<file path="config.mk">
export PLATFORM = ihp-sg13g2
export DESIGN_NAME = ifetch_prefetch
export DESIGN_NICKNAME = d
export VERILOG_FILES = /design/src/rtl/ifetch_prefetch.sv
export SDC_FILE = /design/constraint.sdc
export NUM_CORES = 1
export LEC_CHECK = 0
export BUFFER_PORTS_ARGS = -buffer_cell sg13g2_buf_2
export CAP_MARGIN = 20
export CELL_PAD_IN_SITES_DETAIL_PLACEMENT = 1
export CELL_PAD_IN_SITES_GLOBAL_PLACEMENT = 1
export CORE_MARGIN = 20
export CORE_UTILIZATION = 39
export CTS_BUF_LIST = sg13g2_buf_4
export DETAILED_ROUTE_END_ITERATION = 8
export MAX_ROUTING_LAYER = Metal4
export PLACE_DENSITY = 0.85
export SLEW_MARGIN = 30
export SYNTH_ARGS = -nofsm -noshare
export SYNTH_HDL_FRONTEND = slang
export SYNTH_SLANG_ARGS = --single-unit
</file>
<file path="constraint.sdc">
create_clock -name clk -period 1.3 [get_ports clk]
set_clock_uncertainty 0.2 [all_clocks]
set_input_delay 0.065 -clock clk [delete_from_list [all_inputs] [get_ports clk]]
set_output_delay 0.065 -clock clk [all_outputs]
set_load 0.05 [all_outputs]
</file>
<file path="src/rtl/ifetch_prefetch.sv">
// Instruction fetch/prefetch stage: drives the OTP address, buffers returned words in a small FIFO.
// Optional fetch counter enabled by defining IFETCH_PERF_CNT_EN.
module ifetch_prefetch #(
   parameter int unsigned DEPTH    = 2,
   parameter logic [31:0] RESET_PC = 32'h0000_0000
) (
   input  logic        clk,
   input  logic        rst,
   output logic [31:0] otp_pa,
   input  logic [31:0] otp_pdataout,
   input  logic        fetch_en,
   input  logic        redirect_valid,
   input  logic [31:0] redirect_pc,
   output logic        instr_valid,
   input  logic        instr_ready,
   output logic [31:0] instr,
   output logic [31:0] instr_pc,
   output logic [31:0] perf_fetch_cnt
);

   localparam int unsigned PtrW = (DEPTH > 1) ? $clog2(DEPTH) : 1;
   localparam int unsigned CntW = PtrW + 1;
   localparam logic [CntW-1:0] DepthC = CntW'(DEPTH);

   logic [31:0]     fetch_pc_q, fetch_pc_d;
   logic [PtrW-1:0] wr_ptr_q, wr_ptr_d;
   logic [PtrW-1:0] rd_ptr_q, rd_ptr_d;
   logic [CntW-1:0] count_q, count_d;
   logic [31:0]     pc_mem_q   [DEPTH];
   logic [31:0]     word_mem_q [DEPTH];
   logic            push, pop;

   // Low address bits of a redirect target are dropped by construction.
   logic unused_redirect_lsb;
   assign unused_redirect_lsb = ^redirect_pc[1:0];

   assign otp_pa      = fetch_pc_q;
   assign instr_valid = (count_q != '0);
   assign instr       = word_mem_q[rd_ptr_q];
   assign instr_pc    = pc_mem_q[rd_ptr_q];

   always_comb begin
      pop        = instr_valid && instr_ready;
      push       = fetch_en && !redirect_valid && ((count_q < DepthC) || pop);
      fetch_pc_d = fetch_pc_q;
      wr_ptr_d   = wr_ptr_q;
      rd_ptr_d   = rd_ptr_q;
      count_d    = count_q;
      if (redirect_valid) begin
         fetch_pc_d = {redirect_pc[31:2], 2'b00};
         wr_ptr_d   = '0;
         rd_ptr_d   = '0;
         count_d    = '0;
      end else begin
         if (push) begin
            wr_ptr_d   = wr_ptr_q + 1'b1;
            fetch_pc_d = fetch_pc_q + 32'd4;
         end
         if (pop) begin
            rd_ptr_d = rd_ptr_q + 1'b1;
         end
         count_d = count_q + CntW'(push) - CntW'(pop);
      end
   end

   always_ff @(posedge clk) begin
      if (rst) begin
         fetch_pc_q <= RESET_PC;
         wr_ptr_q   <= '0;
         rd_ptr_q   <= '0;
         count_q    <= '0;
      end else begin
         fetch_pc_q <= fetch_pc_d;
         wr_ptr_q   <= wr_ptr_d;
         rd_ptr_q   <= rd_ptr_d;
         count_q    <= count_d;
      end
   end

   always_ff @(posedge clk) begin
      if (rst) begin
         for (int i = 0; i < int'(DEPTH); i++) begin
            pc_mem_q[i]   <= '0;
            word_mem_q[i] <= '0;
         end
      end else if (push) begin
         pc_mem_q[wr_ptr_q]   <= fetch_pc_q;
         word_mem_q[wr_ptr_q] <= otp_pdataout;
      end
   end

`ifdef IFETCH_PERF_CNT_EN
   logic [31:0] perf_cnt_q, perf_cnt_d;

   // Counts every accepted word; redirects deliberately do not clear it.
   always_comb begin
      perf_cnt_d = perf_cnt_q;
      if (push) begin
         perf_cnt_d = perf_cnt_q + 32'd1;
      end
   end

   always_ff @(posedge clk) begin
      if (rst) begin
         perf_cnt_q <= '0;
      end else begin
         perf_cnt_q <= perf_cnt_d;
      end
   end

   assign perf_fetch_cnt = perf_cnt_q;
`else
   assign perf_fetch_cnt = 32'h0;
`endif

endmodule

</file>
==> metrics.md, run 1 <==
| Metric | Value |
|---|---|
| Largest net degree at the start of global routing | `17` |
| Area growth, synth to finish | `57.86%` |
| Commonest non-fill, non-tap cell in the layout | `tiehi` |
| Synth cell types | `32` |
| Tightest Pin Transition | `220.5 ps` |
| Slowest stage delay, CP | `260 ps` |
| Smallest hold slack | `~35 ps` |
| #FFs+latches synth | `approximately 160` |
| Worst-Skew Late Latency | `410 ps` |
| Fin area | `between 20000 and 25000 um2` |
| Worst path slowest cell | `and4_2` |
| TritonCTS clock tree | `built` |
| Max-fanout violation count | `1` |
| Max Buffers Root-to-Sink | `3` |
| Die Y | `~230 um` |
| Seq/Total Area, Yosys | `0.5423` |
| Clk root buf | `buf_4` |
| Worst Hold Class | `input port to flip-flop` |
| Max frequency | `638.6 MHz` |
| Violated checks | `fanout limit, setup timing` |
| Worst Setup Slack, final | `-265.9 ps` |
| Cell Chain, Critical Path | `and4_2, nand4_1, buf_2, nor4_2, xnor2_1, a21oi_1` |
| PD cells | `493.6 nW/um2` |
| DRC viols | `0` |
| Layout cell share with drive strength beyond 1 | `0.3053` |
| Post-DP HPWL | `about 28000 um` |
| Die W | `approximately 230 um` |
| Tap cells | `0` |
| Core Box Area | `between 30000 and 40000 um2` |
| Max cap viols | `0` |
| Io pins | `198` |
| CTS Buf Count | `between 40 and 50` |
| Storage cell area | `about 7800 um2` |
| Footprint of the multi-input gates | `~5100 um2` |
| Global-route wire length before repair | `63940 um` |
| Worst setup SP type | `flip-flop` |
| Max IR drop VDD | `about 0.0054 V` |
| Initial core utilization | `0.3969` |
| CP max FO | `5` |
| Clock period minus worst slack | `around 1600 ps` |
| Vias in the first global route | `a little over 8000` |
| CP required | `around 1400 ps` |
| Leak | `around 880 nW` |
| Antenna Nets Post-Route | `0` |
| Number of buffers and inverters on the critical path | `1` |
| Final TNS setup | `-21960 ps` |
| CP Class | `flip-flop to flip-flop` |
| Drt total wl | `around 48000 um` |
| Commonest non-fill, non-tap cells in the layout | `tiehi (159), o21ai_1 (149), buf_4 (141), inv_1 (140), dfrbpq_1 (137)` |
| Status | `complete, but fails checks` |
| 1st-iter DRT viols | `around 600` |
| Final Wtd Congestion | `about 0.69` |
| Vias/cell | `5.580` |
| Diodes inserted | `0` |
| TritonRoute pass-1 iters | `5` |
| Avg WL per Cell | `about 32 um` |
| Endpoints failing setup | `210` |
| Filler cell count | `2335` |
| Worst Setup End Kind | `flip-flop` |
| Cell area after synthesis | `roughly 14000 um2` |
| Nets | `1551` |
| CP delay by family, top | `simple AND/OR/NAND/NOR gates` |
| Final Cycle Share | `1.205` |
| Max-slew violations | `0` |
| # clock sinks | `between 150 and 200` |
| Final Hold Viols | `0` |
| Via total after detailed routing | `8298` |
| RSZ-0062 raised after global routing | `yes` |
| Yosys warnings | `1` |
| Initial antenna violation count | `0` |
| # H-tree levels | `5` |
| Area after DPL | `around 18000 um2` |
| Total congestion overflow | `0` |
| Worst EP arrival | `1630 ps` |
| Max-slew headroom | `0.9121` |
| Avg Cell Area, Syn | `about 16 um2` |
| I/O Buffers | `about 160` |
| Die ar. | `around 54000 um2` |
| GRT Total Usage | `0.1421` |
| Cells after Synth | `around 910` |
| Clock transition at path regs | `approximately 50 ps` |
| Row count | `50` |
[flip-flops by register name, summed over array words and instances (netlist names), named ones only]
name / flops
word_mem_q: 64
pc_mem_q: 60
otp_pa: 30
count_q: 2
rd_ptr_q: 1
wr_ptr_q: 1
[Yosys cell counts]
library cell	count	area, um2
dfrbpq_1	159	7789
nand2_1	154	1118
o21ai_1	149	1352
inv_1	133	723.9
buf_1	71	515.3
a22oi_1	64	694.3
xnor2_1	29	420.9
a21oi_1	28	254.0
buf_2	21	190.5
nand3_1	14	127.0
nor4_2	13	283.0
buf_8	11	259.5
nand4_1	11	119.8
nor2_1	9	65.32
buf_4	5	72.58
nor2b_1	4	36.29
nor3_1	4	36.29
or2_1	4	36.29
and4_1	3	43.55
and2_1	2	18.14
and3_1	2	25.40
and3_2	2	25.40
inv_2	2	14.52
nand2b_1	2	18.14
nor3_2	2	32.66
nor4_1	2	21.77
and4_2	1	16.33
nand2_2	1	10.89
or4_1	1	14.52
tiehi	1	7.258
tielo	1	7.258
xor2_1	1	14.52
[stage by stage]
stage | utilization | setup WS [ps] | cells | power (W)
floorplan | - | -185.4 | 1099 | 0.007637
global placement | 0.4921 | -91.52 | 1298 | 0.007973
detailed placement | 0.4921 | -133.4 | 1298 | 0.007998
CTS | 0.5792 | -151.4 | 1447 | 0.01088
global route | 0.6265 | -340.6 | 1487 | 0.01155
finish | 0.6265 | -265.9 | 1487 | 0.01119
[worst register-to-register path, stage by stage (launching register included)]
cell and delay, ps:
dfrbpq_2 200, and4_2 260, nand4_1 220, buf_2 160, nor4_2 180, xnor2_1 140, a21oi_1 80
[metal layers]
metal,GRT usage,vias to the layer above,wire length (um)
Metal3,0.1432,302,17650
Metal4,0.0005660,0,2070
Metal1,-,4019,-
Metal5,-,-,0
Metal2,0.2821,3977,27820
[worst paths after layout]
check / startpoint / to / slack, ps / depth (start not counted)
min: otp_pdataout[30] / word_mem_q[0][30]$_SDFFCE_PN0P_ / 40 / 4
max: otp_pa[4]$_SDFFE_PP0P_ / otp_pa[24]$_SDFFE_PP0P_ / -270 / 6
min reg2reg: word_mem_q[0][8]$_SDFFCE_PN0P_ / word_mem_q[0][8]$_SDFFCE_PN0P_ / 110 / 2
max reg2reg: otp_pa[4]$_SDFFE_PP0P_ / otp_pa[24]$_SDFFE_PP0P_ / -270 / 6
[what timing repair did]
| action | 4_1_cts | 5_1_grt |
|---|---|---|
| pin swaps | 70 | 90 |
| endpoints found under the setup margin | 200 | 219 |
| gates resized for setup | 152 | 171 |
| endpoints found under the hold margin | 101 | 10 |
| setup buffers | 16 | 39 |
| hold buffers | 77 | 10 |
[power breakdown]
part | switching [W] | internal (W)
clock network | 0.00137 | 0.00140
logic | 0.000913 | 0.000652
registers | 0.0000582 | 0.00680
total | 0.00234 | 0.00885
[layout make-up]
cell class,count,area share
Sequential cell,159,0.3452
Timing Repair Buffer,440,0.3012
Multi-Input combinational cell,502,0.2255
Tie cell,195,0.06240
Inverter,135,0.03256
Clock buffer,49,0.03136
Clock inverter,7,0.001680
[kinds of logic after synthesis]
logic type | synth area share
buffers and inverters | 0.1237
other | 0.001011
xor gates and xnor gates | 0.03032
AOI/OAI and AO/OA | 0.1601
DFF | 0.5423
and+or+nand+nor | 0.1426
Note: power is estimated with default switching activity, not from simulation.
==> inputs of run 2 (changes only) <==
--- a/config.mk
+++ b/config.mk
@@ -13,6 +13,7 @@
 export CORE_UTILIZATION = 39
 export CTS_BUF_LIST = sg13g2_buf_4
 export DETAILED_ROUTE_END_ITERATION = 8
+export HOLD_SLACK_MARGIN = 0.15
 export MAX_ROUTING_LAYER = Metal4
 export PLACE_DENSITY = 0.85
 export SLEW_MARGIN = 30
==> metrics.md, run 2 (synthesized netlist as in run 1, its figures left out) <==
| Metric | Value |
|---|---|
| Status | `complete, but fails checks` |
| GRT Total Usage | `0.1729` |
| Filler cell count | `between 2000 and 2500` |
| Number of flip-flops in the largest register | `64` |
| Largest Register | `word_mem_q` |
| TritonRoute pass-1 iters | `7` |
| Power share of the sequential group | `0.593` |
| TritonCTS clock tree | `built` |
| Cell internal pwr | `between 0.009 and 0.01 W` |
| Max-slew headroom | `0.9173` |
| Placed instance count | `between 1000 and 1500` |
| PD cells | `460.5 nW/um2` |
| Row count | `50` |
| Die Y | `roughly 230 um` |
| Worst hold start | `word_mem_q[0][15]$_SDFFCE_PN0P_` |
| Area growth, synth to finish | `74.72%` |
| Max-slew violations | `0` |
| Vias/cell | `5.884` |
| Final Cycle Share | `1.190` |
| Worst setup SP type | `flip-flop` |
| Avg WL per Cell | `approximately 35 um` |
| DR WL Metal3 | `just over 20000 um` |
| Worst Setup Slack, final | `-246.7 ps` |
| Core Box Area | `around 36000 um2` |
| Sw Pwr | `0.002523 W` |
| Clk root buf | `buf_4` |
| Largest net degree at the start of global routing | `17` |
| Clock transition at path regs | `around 50 ps` |
| Worst Setup End Kind | `flip-flop` |
| 1st-iter DRT viols | `808` |
| Final Wtd Congestion | `a little under 0.7` |
| Antenna Nets Post-Route | `0` |
| Max frequency | `between 600 and 700 MHz` |
| Tap cells | `0` |
| Worst Hold Class | `flip-flop to flip-flop` |
| Leak | `750.4 nW` |
| Io pins | `between 150 and 200` |
| Initial core utilization | `0.3969` |
| CP required | `1380 ps` |
| Final Hold Viols | `0` |
| Diodes inserted | `0` |
| RR Startpoint | `otp_pa[11]$_SDFFE_PP0P_` |
| Clock period minus worst slack | `approximately 1500 ps` |
| Via total after detailed routing | `a little under 10000` |
| Drt total wl | `around 57000 um` |
| Storage cell area | `around 7800 um2` |
| Wl on Metal2 | `about 33000 um` |
| Die W | `231.9 um` |
| Die ar. | `between 50000 and 60000 um2` |
| Layout cell share with drive strength beyond 1 | `0.2622` |
| Max IR drop VDD | `~0.0067 V` |
| Commonest non-fill, non-tap cell in the layout | `dlygate4sd3_1` |
| Place WS | `-133.4 ps` |
| DR WL Metal4 | `roughly 3600 um` |
| Reg2Reg Setup Slack | `-250 ps` |
| Tightest Pin Transition | `around 210 ps` |
| Fin area | `about 25000 um2` |
| Total congestion overflow | `0` |
| Post-DP HPWL | `~28000 um` |
| DRC viols | `0` |
| CP Class | `flip-flop to flip-flop` |
| Smallest hold slack | `about 150 ps` |
| Worst EP arrival | `roughly 1600 ps` |
| Footprint of the multi-input gates | `about 5000 um2` |
| Layout Cells excl Fill | `1640` |
| I/O Buffers | `around 160` |
| Clk pwr share | `0.249` |
| RSZ-0062 raised after global routing | `yes` |
| Worst-Skew Late Latency | `between 400 and 500 ps` |
| Sw Share | `0.2183` |
| Crit Reg-Reg Endpoint | `otp_pa[26]$_SDFFE_PP0P_` |
| Nets | `1704` |
| Global-route wire length before repair | `~77000 um` |
| Area after DPL | `around 18000 um2` |
| Max cap viols | `0` |
| # clock sinks | `159` |
| Max Buffers Root-to-Sink | `3` |
| Uppermost layer routed | `Metal4` |
| Initial antenna violation count | `0` |
| Commonest non-fill, non-tap cells in the layout | `dlygate4sd3_1 (241), tiehi (159), o21ai_1 (149), inv_1 (139), buf_4 (139)` |
| Endpoints failing setup | `203` |
| CP max FO | `6` |
| Worst Hold Endpoint | `word_mem_q[0][15]$_SDFFCE_PN0P_` |
| # H-tree levels | `5` |
| Hold depth | `2` |
| FF-to-FF path depth | `8` |
| CTS Buf Count | `49` |
| Vias in the first global route | `9512` |
| Violated checks | `fanout limit, setup timing` |
| Max-fanout violation count | `1` |
| Combinational Power Share | `0.157` |
-- run 2: cell count changes in the layout (fill, tap and decap cells not counted), sizes merged --
| cell | previous run | this run |
|---|---|---|
| dlygate4sd3 | 87 | 241 |
| buf | 402 | 401 |
-- run 2: critical path, cell delays in order (launching register included) --
cell and delay, ps:
dfrbpq_2 210, and4_1 190, nand4_1 100, buf_4 120, buf_8 80, buf_1 70, nor4_2 150, xnor2_1 130
o21ai_1 150
-- run 2: repair_timing --
item	in CTS	in global routing
setup buffers	16	35
endpoints found under the hold margin	159	0
setup endpoints to repair	200	224
resized for setup	152	151
hold buffers	241	0
pin swaps	70	94
-- run 2: layout make-up --
type,instances,share of cell area
repair buffers,593,0.3728
clock buffers,49,0.02834
multi-input cells,502,0.1996
tie cells,195,0.05638
clock inverters,7,0.001518
inverters,135,0.02949
flip-flops and latches,159,0.3119
-- run 2: metrics by stage --
step,utilization,TNS (ps),power (W)
2_1_floorplan,-,-2805,0.007637
4_1_cts,0.6532,-7871,0.01107
6_report,0.6934,-16420,0.01156
3_5_place_dp,0.4921,-6733,0.007998
3_3_place_gp,0.4921,-1192,0.007973
5_1_grt,0.6934,-31050,0.01188
-- run 2: how the worst max path moves through the flow --
| stage | start | endpoint |
|---|---|---|
| 2_1_floorplan | otp_pa[2]$_SDFFE_PP0P_ | otp_pa[27]$_SDFFE_PP0P_ |
| 3_3_place_gp | otp_pa[5]$_SDFFE_PP0P_ | otp_pa[25]$_SDFFE_PP0P_ |
| 3_5_place_dp | otp_pa[5]$_SDFFE_PP0P_ | otp_pa[30]$_SDFFE_PP0P_ |
| 4_1_cts | flip-flop | instr[11] |
| 5_1_grt | flip-flop | instr[11] |
| 6_report | otp_pa[11]$_SDFFE_PP0P_ | otp_pa[26]$_SDFFE_PP0P_ |
-- run 2: power by group through the flow --
stage,sequential [W],combinational (W),clock [W]
floorplan,0.00704,0.000601,0
global placement,0.00693,0.00105,0
detailed placement,0.00693,0.00106,0
CTS,0.00685,0.00149,0.00273
global route,0.00686,0.00191,0.00311
finish,0.00686,0.00182,0.00288
-- run 2: routing by layer --
layer | global-route usage | vias up
Metal1 | - | 4338
Metal2 | 0.3560 | 4831
Metal5 | - | -
Metal3 | 0.1587 | 481
Metal4 | 0.008167 | 0
==> inputs of run 3 (changes only) <==
--- a/config.mk
+++ b/config.mk
@@ -16,6 +16,7 @@
 export HOLD_SLACK_MARGIN = 0.15
 export MAX_ROUTING_LAYER = Metal4
 export PLACE_DENSITY = 0.85
+export SKIP_LAST_GASP = 1
 export SLEW_MARGIN = 30
 export SYNTH_ARGS = -nofsm -noshare
 export SYNTH_HDL_FRONTEND = slang
==> metrics.md, run 3 (synthesized netlist as in run 1, its figures left out) <==
| Metric | Value |
|---|---|
| Antenna Nets Post-Route | `0` |
| Worst setup SP type | `flip-flop` |
| Io pins | `about 200` |
| Number of flip-flops in the largest register | `64` |
| Final Hold Viols | `0` |
| RSZ-0062 raised after global routing | `yes` |
| FF-to-FF path depth | `6` |
| I/O Buffers | `~160` |
| Violated checks | `fanout limit, setup timing` |
| Combinational Power Share | `0.158` |
| GRT Total Usage | `0.1711` |
| Diodes inserted | `0` |
| Clk pwr share | `0.251` |
| # H-tree levels | `5` |
| Final core utilization | `0.6944` |
| TritonCTS clock tree | `built` |
| Clock period minus worst slack | `between 1500 and 2000 ps` |
| Tightest Pin Transition | `228.0 ps` |
| TritonRoute pass-1 iters | `5` |
| Largest net degree at the start of global routing | `17` |
| Drt total wl | `roughly 58000 um` |
| Endpoints failing setup | `slightly above 200` |
| Worst Setup End Kind | `primary output` |
| # clock sinks | `around 160` |
| Final Wtd Congestion | `between 0.6 and 0.7` |
| Sw Share | `0.2203` |
| Metal3 Use GR | `0.1594` |
| Die W | `between 200 and 250 um` |
| Vias/cell | `5.878` |
| Max-slew headroom | `0.9091` |
| Worst-Skew Late Latency | `around 420 ps` |
| Clock transition at path regs | `~50 ps` |
| Sw Pwr | `~0.0026 W` |
| CP required | `just over 1000 ps` |
| Storage cell area | `around 7800 um2` |
| Layout cell share with drive strength beyond 1 | `0.2584` |
| Cell internal pwr | `0.009044 W` |
| Commonest non-fill, non-tap cells in the layout | `dlygate4sd3_1 (242), tiehi (159), o21ai_1 (149), inv_1 (140), dfrbpq_1 (137)` |
| Avg WL per Cell | `about 35 um` |
| Tap cells | `0` |
| Die ar. | `about 54000 um2` |
| Largest Register | `word_mem_q` |
| Initial antenna violation count | `0` |
| DRC viols | `0` |
| GR Util Metal2 | `0.3482` |
| Total congestion overflow | `0` |
| Die Y | `between 200 and 250 um` |
| Final Cycle Share | `1.192` |
| 1st-iter DRT viols | `787` |
| Max frequency | `around 650 MHz` |
| Placed instance count | `~1300` |
| Initial core utilization | `0.3969` |
| Post-DP HPWL | `between 20000 and 30000 um` |
| Power share of the sequential group | `0.591` |
| Footprint of the multi-input gates | `approximately 5000 um2` |
| Max IR drop VDD | `about 0.0098 V` |
| CP Class | `flip-flop to primary output` |
| Commonest non-fill, non-tap cell in the layout | `dlygate4sd3_1` |
| Filler cell count | `between 2000 and 2500` |
| PD cells | `roughly 460 nW/um2` |
| Metal4 Use GR | `0.009137` |
| Via total after detailed routing | `about 9600` |
| Hold depth | `2` |
| Row count | `50` |
| Vias in the first global route | `around 9500` |
| Clk root buf | `buf_4` |
| CTS Buf Count | `about 50` |
| Nets | `1701` |
| Max-fanout violation count | `1` |
| Global-route wire length before repair | `76250 um` |
| GRT busiest layer | `Metal2` |
| Max-slew violations | `0` |
| Status | `complete, but fails checks` |
| Max cap viols | `0` |
| Leak | `between 700 and 800 nW` |
| Total power | `0.01160 W` |
| Max Buffers Root-to-Sink | `3` |
| CP max FO | `8` |
| Area growth, synth to finish | `74.97%` |
| Worst Hold Class | `flip-flop to flip-flop` |
| Worst EP arrival | `roughly 1300 ps` |
| Worst Setup Slack, final | `-249.0 ps` |
| Core Box Area | `36200 um2` |
| Layout Cells excl Fill | `approximately 1600` |
[run 3: final timing paths]
| check | startpoint | to | slack, ps |
|---|---|---|---|
| max | flip-flop | instr[7] | -250 |
| min | word_mem_q[0][0]$_SDFFCE_PN0P_ | word_mem_q[0][0]$_SDFFCE_PN0P_ | 140 |
| max reg2reg | otp_pa[3]$_SDFFE_PP0P_ | otp_pa[31]$_SDFFE_PP0P_ | -180 |
| min reg2reg | word_mem_q[0][0]$_SDFFCE_PN0P_ | word_mem_q[0][0]$_SDFFCE_PN0P_ | 140 |
[run 3: timing repair]
| item | in CTS | in global routing |
|---|---|---|
| pin swaps | 66 | 87 |
| endpoints found under the setup margin | 200 | 221 |
| cloned | 0 | 0 |
| hold endpoints to repair | 159 | 0 |
| setup buffers | 16 | 30 |
| hold buffers | 242 | 0 |
| gates resized for setup | 139 | 155 |
[run 3: cell type report]
cell class / count / share of cell area
Timing Repair Buffer: 590 / 0.3734
Inverter: 135 / 0.02938
Tie cell: 195 / 0.05630
Multi-Input combinational cell: 502 / 0.1997
Sequential cell: 159 / 0.3115
Clock buffer: 49 / 0.02830
Clock inverter: 7 / 0.001516
[run 3: metrics by stage]
stage | setup TNS [ps] | hold slack (ps) | setup WS, ps | area [um2]
final | -20180 | 139.6 | -249.0 | 25140
after global routing | -35010 | 178.9 | -324.7 | 25140
after CTS | -8645 | 151.5 | -151.2 | 23570
after detailed placement | -6733 | 38.33 | -133.4 | 17810
after global placement | -1192 | 35.84 | -91.52 | 17810
after floorplan | -2805 | -39.43 | -185.4 | 15860
[run 3: power by group through the flow]
| stage | logic, W | clock network [W] | registers [W] |
|---|---|---|---|
| detailed placement | 0.00106 | 0 | 0.00693 |
| global route | 0.00192 | 0.00314 | 0.00686 |
| global placement | 0.00105 | 0 | 0.00693 |
| finish | 0.00183 | 0.00291 | 0.00686 |
| CTS | 0.00148 | 0.00273 | 0.00685 |
| floorplan | 0.000601 | 0 | 0.00704 |
[run 3: per-layer routing]
metal / vias to the layer above / wire length (um)
Metal5: - / 0
Metal4: 0 / 3689
Metal3: 464 / 20340
Metal2: 4836 / 33730
Metal1: 4322 / -
[run 3: critical path, stage by stage (launching register included)]
cell and delay, ps:
dfrbpq_2 210, buf_8 90, buf_8 90, buf_8 80
o21ai_1 190, buf_4 200
